[src/rtl/apb_pkg.sv]
// Shared types and address-map constants for the APB master bridge.
// The slave-select field sits at addr[SLV_MSB:SLV_LSB], just below the 16-bit base window.
package apb_pkg;

  typedef enum logic [1:0] {
    IDLE   = 2'd0,
    SETUP  = 2'd1,
    ACCESS = 2'd2
  } apb_state_t;

  localparam logic [15:0] APB_BASE_HI = 16'h1000;
  localparam int          SLV_MSB     = 15;
  localparam int          SLV_LSB     = 12;
  localparam int          TIMEOUT_DEF = 16;

endpackage

[src/rtl/apb_addr_decoder.sv]
// Combinational address decode: base-window match plus slave index range check.
// Only addr[31:12] matters for decode, so only that part is brought in.
module apb_addr_decoder
  import apb_pkg::*;
#(
  parameter int          NUM_SLAVES = 4,
  parameter logic [15:0] BASE_HI    = APB_BASE_HI
) (
  input  logic [31:SLV_LSB]      i_addr_hi,
  output logic                   o_hit,
  output logic [3:0]             o_idx,
  output logic [NUM_SLAVES-1:0]  o_sel
);

  logic [15:0] w_base;
  logic [3:0]  w_field;

  assign w_base  = i_addr_hi[31:16];
  assign w_field = i_addr_hi[SLV_MSB:SLV_LSB];
  assign o_hit   = (w_base == BASE_HI) && (32'(w_field) < 32'(NUM_SLAVES));
  assign o_idx   = w_field;

  always_comb begin
    o_sel = '0;
    for (int k = 0; k < NUM_SLAVES; k++) begin
      o_sel[k] = o_hit && (w_field == 4'(k));
    end
  end

endmodule

[src/rtl/apb_master_bridge.sv]
// Single-beat CPU request to APB transfer bridge with decode, wait-state handling and timeout.
// Handshake: req/we/addr/wdata are sampled only in IDLE; ready is a one-cycle pulse qualifying rdata/err.
module apb_master_bridge
  import apb_pkg::*;
#(
  parameter int          NUM_SLAVES = 4,
  parameter int          TIMEOUT    = TIMEOUT_DEF,
  parameter logic [15:0] BASE_HI    = APB_BASE_HI
) (
  input  logic                       PCLK,
  input  logic                       PRESETn,
  input  logic                       req,
  input  logic                       we,
  input  logic [31:0]                addr,
  input  logic [31:0]                wdata,
  output logic [31:0]                rdata,
  output logic                       ready,
  output logic                       err,
  output logic [31:0]                PADDR,
  output logic [31:0]                PWDATA,
  output logic                       PWRITE,
  output logic                       PENABLE,
  output logic [NUM_SLAVES-1:0]      PSEL,
  input  logic [NUM_SLAVES*32-1:0]   PRDATA_i,
  input  logic [NUM_SLAVES-1:0]      PREADY_i,
  output apb_state_t                 dbg_state
);

  localparam int            CW       = (TIMEOUT > 2) ? $clog2(TIMEOUT) : 1;
  localparam logic [CW-1:0] CNT_LAST = CW'(TIMEOUT - 1);

  apb_state_t              r_state, w_state_nxt;
  logic [31:0]             r_paddr, w_paddr_nxt;
  logic [31:0]             r_pwdata, w_pwdata_nxt;
  logic                    r_pwrite, w_pwrite_nxt;
  logic                    r_penable, w_penable_nxt;
  logic [NUM_SLAVES-1:0]   r_psel, w_psel_nxt;
  logic [31:0]             r_rdata, w_rdata_nxt;
  logic                    r_ready, w_ready_nxt;
  logic                    r_err, w_err_nxt;
  logic [CW-1:0]           r_cnt, w_cnt_nxt, w_cnt_inc;
  logic [3:0]              r_idx, w_idx_nxt;

  logic                    w_dec_hit;
  logic [3:0]              w_dec_idx;
  logic [NUM_SLAVES-1:0]   w_dec_sel;
  logic [31:0]             w_prdata_sel;
  logic                    w_pready_sel;

  apb_addr_decoder #(
    .NUM_SLAVES (NUM_SLAVES),
    .BASE_HI    (BASE_HI)
  ) u_dec (
    .i_addr_hi (addr[31:SLV_LSB]),
    .o_hit     (w_dec_hit),
    .o_idx     (w_dec_idx),
    .o_sel     (w_dec_sel)
  );

  // Only the latched slave's ready/data are looked at; other slaves are ignored.
  always_comb begin
    w_prdata_sel = '0;
    w_pready_sel = 1'b0;
    for (int k = 0; k < NUM_SLAVES; k++) begin
      if (r_idx == 4'(k)) begin
        w_prdata_sel = PRDATA_i[k*32 +: 32];
        w_pready_sel = PREADY_i[k];
      end
    end
  end

  assign w_cnt_inc = r_cnt + CW'(1);

  always_comb begin
    w_state_nxt   = r_state;
    w_paddr_nxt   = r_paddr;
    w_pwdata_nxt  = r_pwdata;
    w_pwrite_nxt  = r_pwrite;
    w_penable_nxt = r_penable;
    w_psel_nxt    = r_psel;
    w_rdata_nxt   = r_rdata;
    w_ready_nxt   = 1'b0;
    w_err_nxt     = 1'b0;
    w_cnt_nxt     = r_cnt;
    w_idx_nxt     = r_idx;
    case (r_state)
      IDLE: begin
        if (req) begin
          if (w_dec_hit) begin
            w_paddr_nxt   = addr;
            w_pwrite_nxt  = we;
            w_pwdata_nxt  = we ? wdata : 32'h0;
            w_psel_nxt    = w_dec_sel;
            w_penable_nxt = 1'b0;
            w_idx_nxt     = w_dec_idx;
            w_cnt_nxt     = '0;
            w_state_nxt   = SETUP;
          end else begin
            w_ready_nxt = 1'b1;
            w_err_nxt   = 1'b1;
            w_rdata_nxt = 32'h0;
          end
        end
      end
      SETUP: begin
        w_penable_nxt = 1'b1;
        w_state_nxt   = ACCESS;
      end
      ACCESS: begin
        if (w_pready_sel) begin
          w_rdata_nxt   = r_pwrite ? 32'h0 : w_prdata_sel;
          w_ready_nxt   = 1'b1;
          w_psel_nxt    = '0;
          w_penable_nxt = 1'b0;
          w_cnt_nxt     = '0;
          w_state_nxt   = IDLE;
        end else if (w_cnt_inc == CNT_LAST) begin
          // TIMEOUT-1 ACCESS cycles without PREADY: give up on the slave.
          w_rdata_nxt   = 32'h0;
          w_ready_nxt   = 1'b1;
          w_err_nxt     = 1'b1;
          w_psel_nxt    = '0;
          w_penable_nxt = 1'b0;
          w_cnt_nxt     = '0;
          w_state_nxt   = IDLE;
        end else begin
          w_cnt_nxt = w_cnt_inc;
        end
      end
      default: begin
        w_psel_nxt    = '0;
        w_penable_nxt = 1'b0;
        w_state_nxt   = IDLE;
      end
    endcase
  end

  always_ff @(posedge PCLK) begin
    if (!PRESETn) begin
      r_state   <= IDLE;
      r_paddr   <= '0;
      r_pwdata  <= '0;
      r_pwrite  <= 1'b0;
      r_penable <= 1'b0;
      r_psel    <= '0;
      r_rdata   <= '0;
      r_ready   <= 1'b0;
      r_err     <= 1'b0;
      r_cnt     <= '0;
      r_idx     <= '0;
    end else begin
      r_state   <= w_state_nxt;
      r_paddr   <= w_paddr_nxt;
      r_pwdata  <= w_pwdata_nxt;
      r_pwrite  <= w_pwrite_nxt;
      r_penable <= w_penable_nxt;
      r_psel    <= w_psel_nxt;
      r_rdata   <= w_rdata_nxt;
      r_ready   <= w_ready_nxt;
      r_err     <= w_err_nxt;
      r_cnt     <= w_cnt_nxt;
      r_idx     <= w_idx_nxt;
    end
  end

  assign rdata     = r_rdata;
  assign ready     = r_ready;
  assign err       = r_err;
  assign PADDR     = r_paddr;
  assign PWDATA    = r_pwdata;
  assign PWRITE    = r_pwrite;
  assign PENABLE   = r_penable;
  assign PSEL      = r_psel;
  assign dbg_state = r_state;

endmodule
[config.mk]
export PLATFORM = asap7
export DESIGN_NAME = apb_master_bridge
export DESIGN_NICKNAME = d
export VERILOG_FILES = /design/src/rtl/apb_pkg.sv /design/src/rtl/apb_addr_decoder.sv /design/src/rtl/apb_master_bridge.sv
export SDC_FILE = /design/constraint.sdc
export NUM_CORES = 1
export LEC_CHECK = 0
export ABC_AREA = 1
export ABC_CLOCK_PERIOD_IN_PS = 860
export BUFFER_PORTS_ARGS = -buffer_cell BUFx2_ASAP7_75t_R
export CORE_MARGIN = 0.5
export CORE_UTILIZATION = 24
export CORNER = WC
export CTS_CLUSTER_DIAMETER = 50
export DETAILED_ROUTE_END_ITERATION = 8
export PLACE_DENSITY = 0.46
export SYNTH_ARGS = -nofsm -noshare
export SYNTH_HDL_FRONTEND = slang
export SYNTH_SLANG_ARGS = --single-unit
export TNS_END_PERCENT = 1
[constraint.sdc]
# times in ps, capacitances in fF
create_clock -name PCLK -period 860 [get_ports PCLK]
set_input_delay 129 -clock PCLK [delete_from_list [all_inputs] [get_ports PCLK]]
set_output_delay 129 -clock PCLK [all_outputs]
set_load 1 [all_outputs]
* Yosys cells after proc, flatten, opt, wreduce, memory -nomap -nowiden
Index checks and enable logic that the tools add are counted.
Cells by class: mux-type cells 42, $mul 0, magnitude comparators 1, divide/modulo/power cells 0, $add $sub $neg 1, shift operators 0, bitwise gates (word level) 1, equal/unequal tests 14, reduce and logical (&&, ||, !) cells 14
Operator list (count):
- $mux W32 | 10
- $pmux W32 S2 | 1
- $mux W4 | 8
- $eq A16 B13 Y1 const B | 1
- $eq A4 B2 Y1 const B | 4
- $mux W1 | 13
- $pmux W4 S3 | 1
- $reduce_and A3 Y1 | 3
- $eq A4 B1 Y1 const B | 2
- $logic_not A4 Y1 | 2
- $mux W2 | 4
- $pmux W4 S2 | 1
- $reduce_and A4 Y1 | 2
- $pmux W2 S3 | 1
- $logic_and A1 B1 Y1 | 5
- $add A4 B1 Y4 const B | 1
- $eq A4 B4 Y1 const B | 1
- $lt A4 B3 Y1 const B | 1
- $ne A2 B2 Y1 const B | 2
- $pmux W1 S2 | 2
- $ne A3 B3 Y1 const B | 1
- $pmux W1 S3 | 1
- $eq A2 B1 Y1 const B | 1
- $eq A2 B2 Y1 const B | 1
- 4 further kinds | 4
Storage, ports and cells: bits in latches 0, memories 0, register bits after elaboration 114, bits in writable memories 0, bits in read-only memories 0, output and inout port bits 106

* Depth between registers and ports, before layout
Gate-level depths: netlist of run 1.
word-level depth 8, gate-level depth with buffers 10, depth with buffers taken out 8

* Cells and area by module
Synthesis of run 1 repeated with hierarchy kept, for this count alone.
Unflattened totals: cells, all modules 710, area, all modules 93.560 µm²
Modules (own cells, without submodules):
- apb_master_bridge | area each 90.177 µm², sequential area each 32.951 µm², cells each 680, instances 1
- apb_addr_decoder | area each 3.383 µm², sequential area each 0.000 µm², cells each 30, instances 1

* Worst setup path after synthesis of run 1
Ideal clock, no wire load.
kind input -> register, from input addr[14], to register r_paddr[10] (netlist: PADDR[10]), stages 8, path slack 427.0 ps, arrival 404.7 ps, path buffers 3, cells stage by stage OR2x2 > NOR2x1 > AND4x1 > BUFx3 > BUFx6f > BUFx6f > OA21x2 > OA21x2
Between the ends: word-level cells in the longest chain between the ends 3
RTL lines:
- start, declared | RTL line apb_master_bridge.sv:14 | input logic [31:0] addr,
- $lt A4 B3 Y1 | RTL line apb_addr_decoder.sv:20 | assign o_hit = (w_base == BASE_HI) && (32'(w_field) < 32'(NUM_SLAVES));
- $logic_and A1 B1 Y1 | RTL line apb_addr_decoder.sv:20
- $reduce_and A3 Y1 (no source line)
- end signal, assigned | RTL line apb_master_bridge.sv:153 | r_paddr <= w_paddr_nxt;
- end, declared | RTL line apb_master_bridge.sv:33 | logic [31:0] r_paddr, w_paddr_nxt;
Every way passes these cells. A chain may end at the register's enable or synchronous reset.

* Final worst setup path of run 1
from register r_state[0] (netlist: dbg_state[0]), to register r_paddr[9] (netlist: PADDR[9])
Between the ends: word-level cells in the longest chain between the ends 2
RTL lines:
- start, declared | RTL line apb_master_bridge.sv:32 | apb_state_t r_state, w_state_nxt;
- start signal, assigned | RTL line apb_master_bridge.sv:152 | r_state <= w_state_nxt;
- $logic_not A2 Y1 | RTL line apb_master_bridge.sv:86 | case (r_state)
- $reduce_and A3 Y1 (no source line)
Every way passes these cells.

==> run metrics, run 1 <==
period utilisation layout=61.3%; most frequent cells after synthesis=116 x INVx1, 109 x DFFHQNx1, 66 x NAND3x1; clk sinks=109; clk_skew=9.32 ps; share of cells above drive strength 1=46.1%; PortBufs=305; endpoints failing hold=0; GRT Util Overall=7.03%; PwrDens=1870 nW/um^2; area occupied by multi-input gates=46.8 sq um; initial drt markers=160; Crit Path Max Fanout=26; Initial Util=24.2%; drt wl/cell=2.13 um; Register-to-Register Path Depth=5; Die W=20.3 um; Post-Syn Area=89.0 sq um; total leakage power=1510 nW; syn_nets=898; Worst Setup End Kind=flop; VDD IR-drop max=681 uV; Die ar.=410 sq um; drc violations=0; FF+latch count, synth=109; Rows=71; Post-synth ARST share=0%; diode count=0; drt pass-1 iters=4; post-synth top area share=35.7%; CP most frequent cell=OA21x2; global route overflow=0; Reg clk slew, reported paths=50 ps; Final setup viols=0; max-slew violations=0; leading area contributor after synthesis=DFFHQNx1; I/O pin cnt=306; Synth Warn #=1; Top delay family on crit path=simple AND/OR/NAND/NOR gates; outcome=finished clean; Max Cap Viol=0; Tmin final=527 ps; Slew @ Worst Pin=238 ps; Worst-Skew Late Latency=104 ps; CTS buffer count=9; hold depth=2; setup_tns=0 ps; largest net degree at the start of global routing=45; Slew headroom=25.6%; vias in the first global route=6906; P&R area growth vs syn=27.1%; HP Class=primary input to flop; Routed Wire Length=2380 um; postcts setup bufs=0; post-CTS sizing=0; RSZ-0062 raised after global routing=no; Die Y=20.3 um; DR vias/cell=6.20; synth top area cells=DFFHQNx1 36%, NAND3x1 12%, AO22x1 9.4%, INVx1 5.7%, NOR2x1 5.6%; prevailing post-synth register cell=DFFHQNx1; slowest CP cell=BUFx2; CP Depth=5; cell with the most instances after synthesis=INVx1; worst setup path category=flop to flop; Cells after Synth=698; CTS tree=done; Crit path required time=942 ps; CTS Hold Buffers Added=0; Syn Area/Cell=0.128 sq um; crit-path max cell delay=124 ps; clock root buffer=BUFx4; GP Congestion=0.547; H-tree depth=3; Post-DP HPWL=1710 um; Register Area=31.8 sq um; Post-DP Area=111 sq um; Post-DRT Antenna Nets=0; first-pass GRT wire length=3600 um; Worst EP arrival=609 ps; CP bufs+invs=1; cell area after layout=113 sq um; CP startpoint kind=flop; sequential element share of the synthesized area=35.7%; fillcell total=1800; critical-path cell list=AND3x1, AND4x1, BUFx2, OA21x2, OA21x2; Final Net Count=1172; Vias=6937; core area=367 sq um; top achievable clock speed=1.90 GHz; clk buf depth=2; Synth cell types=30
## worst reg2reg max path: cells and delay by family, from the launching register on
kind | cells | stage delay (ps)
AOI/OAI and AO/OA | 2 | 108
DFF | 1 | 121
buffers and inverters | 1 | 125
and+or+nand+nor | 2 | 153
## through the flow
stage	setup slack [ps]	util (%)	hold WS, ps	std cells	power [mW]
CTS	322	30.8	44.4	1119	0.215
detailed placement	280	30.2	89.5	1103	0.146
finish	333	30.8	53.1	1119	0.211
floorplan	427	-	92.6	698	0.133
global placement	285	30.2	89.0	1103	0.146
global route	308	30.8	39.5	1119	0.219
## sequential cells by signal, indices dropped and copies added, names as in the netlist
signal and flops:
PADDR 32, PWDATA 32, PWRITE 1, rdata 32
r_cnt 4, ready 1, err 1, PSEL 4
dbg_state 2
## cell families (layout without fill, tap and decap cells)
group	after synthesis	after routing	synth area share, %
AOI/OAI and AO/OA	177	177	22.7
xor gates and xnor gates	1	1	0.180
buffers and inverters	171	450	11.7
DFF	109	109	35.7
and+or+nand+nor	240	240	29.7
## placed cells by master, fill, tap and decap left out
cell      instances
AND2x2           42
BUFx3             1
NOR2x1           57
INVx3             2
AOI22x1           3
INVx1           114
AO21x2            1
BUFx2           313
INVx6             2
BUFx4             9
AND4x1            6
BUFx4f            2
BUFx5             2
AND3x1           20
AO21x1           35
AOI21x1          35
NAND3x1          66
NAND2x1           9
DFFHQNx3          1
NAND2x2           2
INVx5             1
OAI21x1           7
OR2x2            33
OR4x1             1
NOR3x1            2
AO22x1           64
DFFHQNx1        108
INVx2             2
NAND3x2           1
AND2x4            1
BUFx24            1
INVx4             1
OA21x2           32
XOR2x2            1
## layout make-up
| cell class | instances | area share (%) |
|---|---|---|
| sequential | 109 | 28.1 |
| clock inverter | 3 | 0.258 |
| inverter | 119 | 4.76 |
| tap | 142 | 3.66 |
| clock buffer | 13 | 1.47 |
| multi-input combinational | 418 | 41.3 |
| timing repair buffer | 315 | 20.4 |
## power by group
| group | internal (mW) | switching (mW) | leakage, nW | total (mW) |
|---|---|---|---|---|
| Clock | 0.0298 | 0.0407 | 34.4 | 0.0706 |
| Sequential | 0.117 | 0.0000285 | 274 | 0.117 |
| Combinational | 0.0130 | 0.00879 | 1200 | 0.0230 |
| Total | 0.160 | 0.0496 | 1510 | 0.211 |
## per-layer routing
metal / GRT usage [%] / up-vias / wire, um
M3: 12.6 / 441 / 993
M5: 2.17 / 0 / 94
M4: 4.45 / 144 / 332
M6: 0 / 0 / 0
M1: - / 2821 / -
M2: 15.5 / 3531 / 959
M7: 0 / - / 0
## path summary, 6_finish.rpt
path | endpoint | start | slack [ps]
setup / recovery | PADDR[9] | dbg_state[0] | 333
setup reg to reg | PADDR[9] | dbg_state[0] | 333
hold / removal | PADDR[11] | addr[11] | 53
hold reg to reg | PADDR[19] | PADDR[19] | 90
No activity file was read; power rests on OpenSTA's default activity.
==> inputs of run 2 (changes only) <==
--- a/config.mk
+++ b/config.mk
@@ -6,7 +6,7 @@
 export NUM_CORES = 1
 export LEC_CHECK = 0
 export ABC_AREA = 1
-export ABC_CLOCK_PERIOD_IN_PS = 860
+export ABC_CLOCK_PERIOD_IN_PS = 550
 export BUFFER_PORTS_ARGS = -buffer_cell BUFx2_ASAP7_75t_R
 export CORE_MARGIN = 0.5
 export CORE_UTILIZATION = 24
==> constraint.sdc (replaced) <==
# times in ps, capacitances in fF
create_clock -name PCLK -period 550 [get_ports PCLK]
set_input_delay 82.5 -clock PCLK [delete_from_list [all_inputs] [get_ports PCLK]]
set_output_delay 82.5 -clock PCLK [all_outputs]
set_load 1 [all_outputs]
==> run 2 against run 1 <==
Against the previous run: clock power increased by 71%; via count up 1.0%; global-route usage is essentially flat; final area up 2.1%; combinational power increased by 60%; fmax grew 11%; flip-flop and latch count stayed put; largest cell class unchanged; largest power group unchanged.
==> run metrics, run 2 (same netlist as run 1, synthesis figures left out) <==
most used routing layer in global routing=M2; total leakage power=1540 nW; placed insts=1105; postcts setup bufs=0; drt wl/cell=2.11 um; Post-DRT Antenna Nets=0; M2 Use GR=15.8%; clock root buffer=BUFx4; setup_tns=0 ps; outcome=finished clean; most common cell after layout, fill and taps aside=BUFx2; RSZ-0062 raised after global routing=no; Rows=71; Final Util=31.4%; Routed M2 length=988 um; GP Congestion=0.548; first-pass GRT wire length=3620 um; Routed Wire Length=2400 um; Post-DP HPWL=1730 um; M4 Use GR=4.28%; Die Y=20.3 um; post-layout instance count excluding filler cells=1135; core area=367 sq um; clk buf depth=2; CTS buffer count=9; diode count=0; worst setup path category=flop to flop; hold depth=3; Slew headroom=27.3%; vias in the first global route=6857; Worst-Skew Late Latency=107 ps; Worst EP arrival=557 ps; clk sinks=109; top achievable clock speed=2.10 GHz; Final WS setup=73.1 ps; HP Class=primary input to flop; share of cells above drive strength 1=46.9%; Post-DP Area=112 sq um; Die ar.=410 sq um; Final setup viols=0; M4 WL post-DR=300 um; I/O pin cnt=306; cell area after layout=116 sq um; worst reg2reg setup slack=73 ps; Crit Path Max Fanout=31; initial drt markers=122; GRT Util Overall=7.08%; global route overflow=0; CTS tree=done; PortBufs=305; CTS Hold Buffers Added=12; M3 Resource Use GR=12.5%; Register-to-Register Path Depth=7; CP startpoint kind=flop; P&R area growth vs syn=29.8%; Final Net Count=1188; Worst Setup End Kind=flop; DR vias/cell=6.18; H-tree depth=3; Vias=7009; Initial Util=24.2%; endpoints failing hold=0; VDD IR-drop max=1170 uV; commonest cells after routing, fill and taps aside=324 x BUFx2, 114 x INVx1, 108 x DFFHQNx1; M3 wire len=998 um; pre-CTS setup slack=67.7 ps; Die W=20.3 um; period utilisation layout=86.7%; Tmin final=477 ps; clk_skew=8.61 ps; Max Cap Viol=0; PwrDens=2960 nW/um^2; drt pass-1 iters=4; Slew @ Worst Pin=233 ps; max-slew violations=0; post-CTS sizing=0; Crit path required time=630 ps; Reg clk slew, reported paths=55 ps; largest net degree at the start of global routing=54; drc violations=0
run 2: changes by cell type in the layout (fill, tap and decap cells not counted), moves of 2 or more:
cell and change:
BUFx2 +11, BUFx4f -2, CKINVDCx8 +2, BUFx6f +3
run 2: area by class of cell:
| type | instances | area [sq um] |
|---|---|---|
| Fill cell | 1744 | 252 |
| Multi-Input combinational cell | 418 | 46.8 |
| Sequential cell | 109 | 31.8 |
| Timing Repair Buffer | 331 | 24.5 |
| Inverter | 119 | 5.38 |
| Tap cell | 142 | 4.14 |
| Clock inverter | 6 | 1.59 |
| Clock buffer | 10 | 1.36 |
run 2: power breakdown:
| part | total (mW) | switching, mW | internal [mW] |
|---|---|---|---|
| Clock | 0.121 | 0.0748 | 0.0461 |
| Combinational | 0.0369 | 0.0141 | 0.0216 |
| Sequential | 0.184 | 0.0000516 | 0.183 |
run 2: layer usage:
metal | vias up | part of all wire, %
M6 | 0 | 0
M3 | 439 | 42
M1 | 2852 | -
M4 | 139 | 13
M2 | 3579 | 41
M5 | 0 | 4.6
M7 | - | 0
run 2: worst paths after layout:
check | start | endpoint
worst max register to register | PADDR[13] | rdata[23]
worst max-delay path | PADDR[13] | rdata[23]
worst min-delay path | wdata[30] | PWDATA[30]
worst min register to register | PADDR[24] | PADDR[24]
run 2: critical path, cell delays in order, from the launching register on:
cell and delay, ps:
DFFHQNx1 128, NAND2x1 35, NOR2x1 30, AOI22x1 37, AO21x2 63, BUFx6f 62, NAND3x1 33, AOI21x1 21
run 2: stage by stage:
step / power [mW] / hold slack (ps)
finish: 0.341 / 23.1
global route: 0.355 / 8.65
CTS: 0.347 / 4.58
detailed placement: 0.228 / 89.0
global placement: 0.228 / 89.8
floorplan: 0.207 / 92.6
==> inputs of run 3 (changes only) <==
--- a/config.mk
+++ b/config.mk
@@ -5,7 +5,7 @@
 export SDC_FILE = /design/constraint.sdc
 export NUM_CORES = 1
 export LEC_CHECK = 0
-export ABC_AREA = 1
+export ABC_AREA = 0
 export ABC_CLOCK_PERIOD_IN_PS = 550
 export BUFFER_PORTS_ARGS = -buffer_cell BUFx2_ASAP7_75t_R
 export CORE_MARGIN = 0.5
@@ -14,6 +14,7 @@
 export CTS_CLUSTER_DIAMETER = 50
 export DETAILED_ROUTE_END_ITERATION = 8
 export PLACE_DENSITY = 0.46
+export SLEW_MARGIN = 20
 export SYNTH_ARGS = -nofsm -noshare
 export SYNTH_HDL_FRONTEND = slang
 export SYNTH_SLANG_ARGS = --single-unit
==> constraint.sdc (replaced) <==
# times in ps, capacitances in fF
create_clock -name PCLK -period 550 [get_ports PCLK]
set_input_delay 165 -clock PCLK [delete_from_list [all_inputs] [get_ports PCLK]]
set_output_delay 165 -clock PCLK [all_outputs]
set_load 1 [all_outputs]
==> run 3 against run 2 <==
Against the previous run: synthesized area fell by 3.1%; sequential power barely moved; highest routed layer unchanged; hold slack improved by 54 ps; critical endpoint is now PADDR[13]; register-to-register slack got worse by 7 ps; final area fell by 4.5%; non-clock buffer count rose by 9; synthesized cell count rose by 8.5%; sequential share of layout area rose by 1.3 points; count of clock-buffer cells in the layout rose by 3; global-route usage rose by 0.32 points; first-iteration DRC count fell by 9.8%; die area fell by 2.9%.
==> run metrics, run 3 <==
outcome=finished clean; Worst EP arrival=354 ps; I/O pin cnt=306; P&R area growth vs syn=27.9%; largest net degree at the start of global routing=52; reg2reg end=rdata[15]; diode count=0; DR vias/cell=6.29; initial drt markers=110; top achievable clock speed=1.93 GHz; Final Net Count=1210; sequential element share of the synthesized area=36.8%; hold path startpoint=rdata[30]; PortBufs=305; Post-DRT Antenna Nets=0; RR Startpoint=PADDR[13]; syn_nets=957; Vias=7264; hold depth=1; synth top area cells=DFFHQNx1 37%, AND2x2 9.5%, AND3x1 9.1%, BUFx2 7.7%, AO21x1 6.9%; Rows=70; global route overflow=0; most frequent cells after synthesis=123 x INVx1, 109 x DFFHQNx1, 94 x AND2x2; worst setup path category=flop to output port; period utilisation layout=94.3%; endpoints failing hold=0; core area=357 sq um; Crit path required time=385 ps; Die W=20.0 um; Syn Area/Cell=0.114 sq um; drt pass-1 iters=4; worst reg2reg setup slack=66 ps; Post-DP HPWL=1900 um; prevailing post-synth register cell=DFFHQNx1; Synth Warn #=1; GP Congestion=0.551; first-pass GRT wire length=3710 um; CP startpoint kind=flop; leading area contributor after synthesis=DFFHQNx1; Slew @ Worst Pin=201 ps; share of cells above drive strength 1=52.5%; post-synth top area share=36.8%; Die ar.=398 sq um; CTS buffer count=9; M4 WL post-DR=245 um; total leakage power=1540 nW; CTS Hold Buffers Added=0; Final WS setup=31.1 ps; M3 wire len=988 um; clk buf depth=2; fillcell total=1834; Initial Util=24.2%; RSZ-0062 raised after global routing=no; drc violations=0; vias in the first global route=7007; Post-DP Area=108 sq um; Routed M2 length=1070 um; FF+latch count, synth=109; Post-synth ARST share=0%; Final setup viols=0; hold endpoint=rdata[30]; Tmin final=519 ps; commonest cells after routing, fill and taps aside=325 x BUFx2, 122 x INVx1, 107 x DFFHQNx1; Worst-Skew Late Latency=103 ps; drt wl/cell=2.11 um; max-slew violations=0; pre-CTS setup slack=-26.1 ps; Post-Syn Area=86.3 sq um; clk sinks=109; Worst Setup End Kind=output port; H-tree depth=3; Slew headroom=37.1%; Max Cap Viol=0; VDD IR-drop max=1210 uV; Final Util=30.9%; max layer used=M5; cell with the most instances after synthesis=INVx1; most common cell after layout, fill and taps aside=BUFx2; Fin Hold WS=76.9 ps; Crit Path Max Fanout=21; Synth cell types=30; cell area after layout=110 sq um; CTS tree=done; GRT Util Overall=7.40%; Routed Wire Length=2440 um; Die Y=20.0 um; HP Class=flop to flop; Reg clk slew, reported paths=52 ps; PwrDens=3010 nW/um^2; clk_skew=8.57 ps; clock root buffer=BUFx4; Register-to-Register Path Depth=7; Cells after Synth=757
-- run 3: cell types whose count changed in the layout (fill, tap and decap cells not counted), sizes merged, moves of 7 or more --
cell	before	now
OR2	33	16
AO21	36	68
OAI22	0	7
OA211	0	24
BUF	341	353
AND3	20	90
AND2	43	96
NAND3	67	0
AO32	0	25
OAI21	7	0
AOI21	35	9
AO22	64	26
NOR2	57	5
-- run 3: power by group --
group	switching [mW]	leakage (nW)	internal, mW
clock	0.0646	31.5	0.0420
combinational	0.0148	1240	0.0258
sequential	0.0000486	274	0.183
total	0.0795	1540	0.251
-- run 3: per-stage QoR --
step | total power, mW | cells | TNS [ps]
finish | 0.332 | 1155 | 0
global route | 0.344 | 1155 | 0
CTS | 0.336 | 1153 | 0
detailed placement | 0.234 | 1136 | -1279
global placement | 0.234 | 1136 | -1177
floorplan | 0.212 | 757 | 0
-- run 3: how the worst max path moves through the flow --
| stage | start | end | slack (ps) | depth (start not counted) |
|---|---|---|---|---|
| after global placement | addr[20] | PADDR[3] | -25 | 7 |
| final | PADDR[13] | PADDR[13] | 31 | 3 |
| after global routing | PADDR[13] | PADDR[13] | 9 | 3 |
| after CTS | PADDR[12] | PADDR[12] | 8 | 3 |
| after floorplan | addr[20] | PWDATA[10] | 8 | 8 |
| after detailed placement | addr[20] | PADDR[5] | -26 | 7 |
-- run 3: layout make-up --
cell class	count	area [sq um]	share of cell area, %
repair buffers	340	25.5	23.1
clock inverters	3	0.306	0.278
inverters	123	5.39	4.89
flip-flops and latches	109	31.8	28.8
multi-input cells	427	41.7	37.8
clock buffers	13	1.52	1.37
well taps	140	4.08	3.70
-- run 3: what timing repair did --
item / CTS / global route
gates resized for setup: 1 / 0
endpoints found under the setup margin: 1 / 1
setup buffers: 1 / 2
-- run 3: layer usage --
layer	global-route usage, %	vias to the layer above
M3	12.5	448
M6	0	0
M4	3.54	128
M5	3.28	0
M2	17.4	3703
M1	-	2985
M7	0	-
-- run 3: logic make-up (layout without fill, tap and decap cells) --
logic type | after synthesis | count (layout) | share of synthesized area [%]
AND/OR/NAND/NOR | 229 | 229 | 23.6
buffers and inverters | 221 | 479 | 14.9
AO/OA/AOI/OAI | 198 | 198 | 24.7
flip-flops | 109 | 109 | 36.8
-- run 3: critical path: stages, from the launching register on --
cell and delay (ps):
DFFHQNx2 106, INVx1 25, BUFx3 66, BUFx2 49
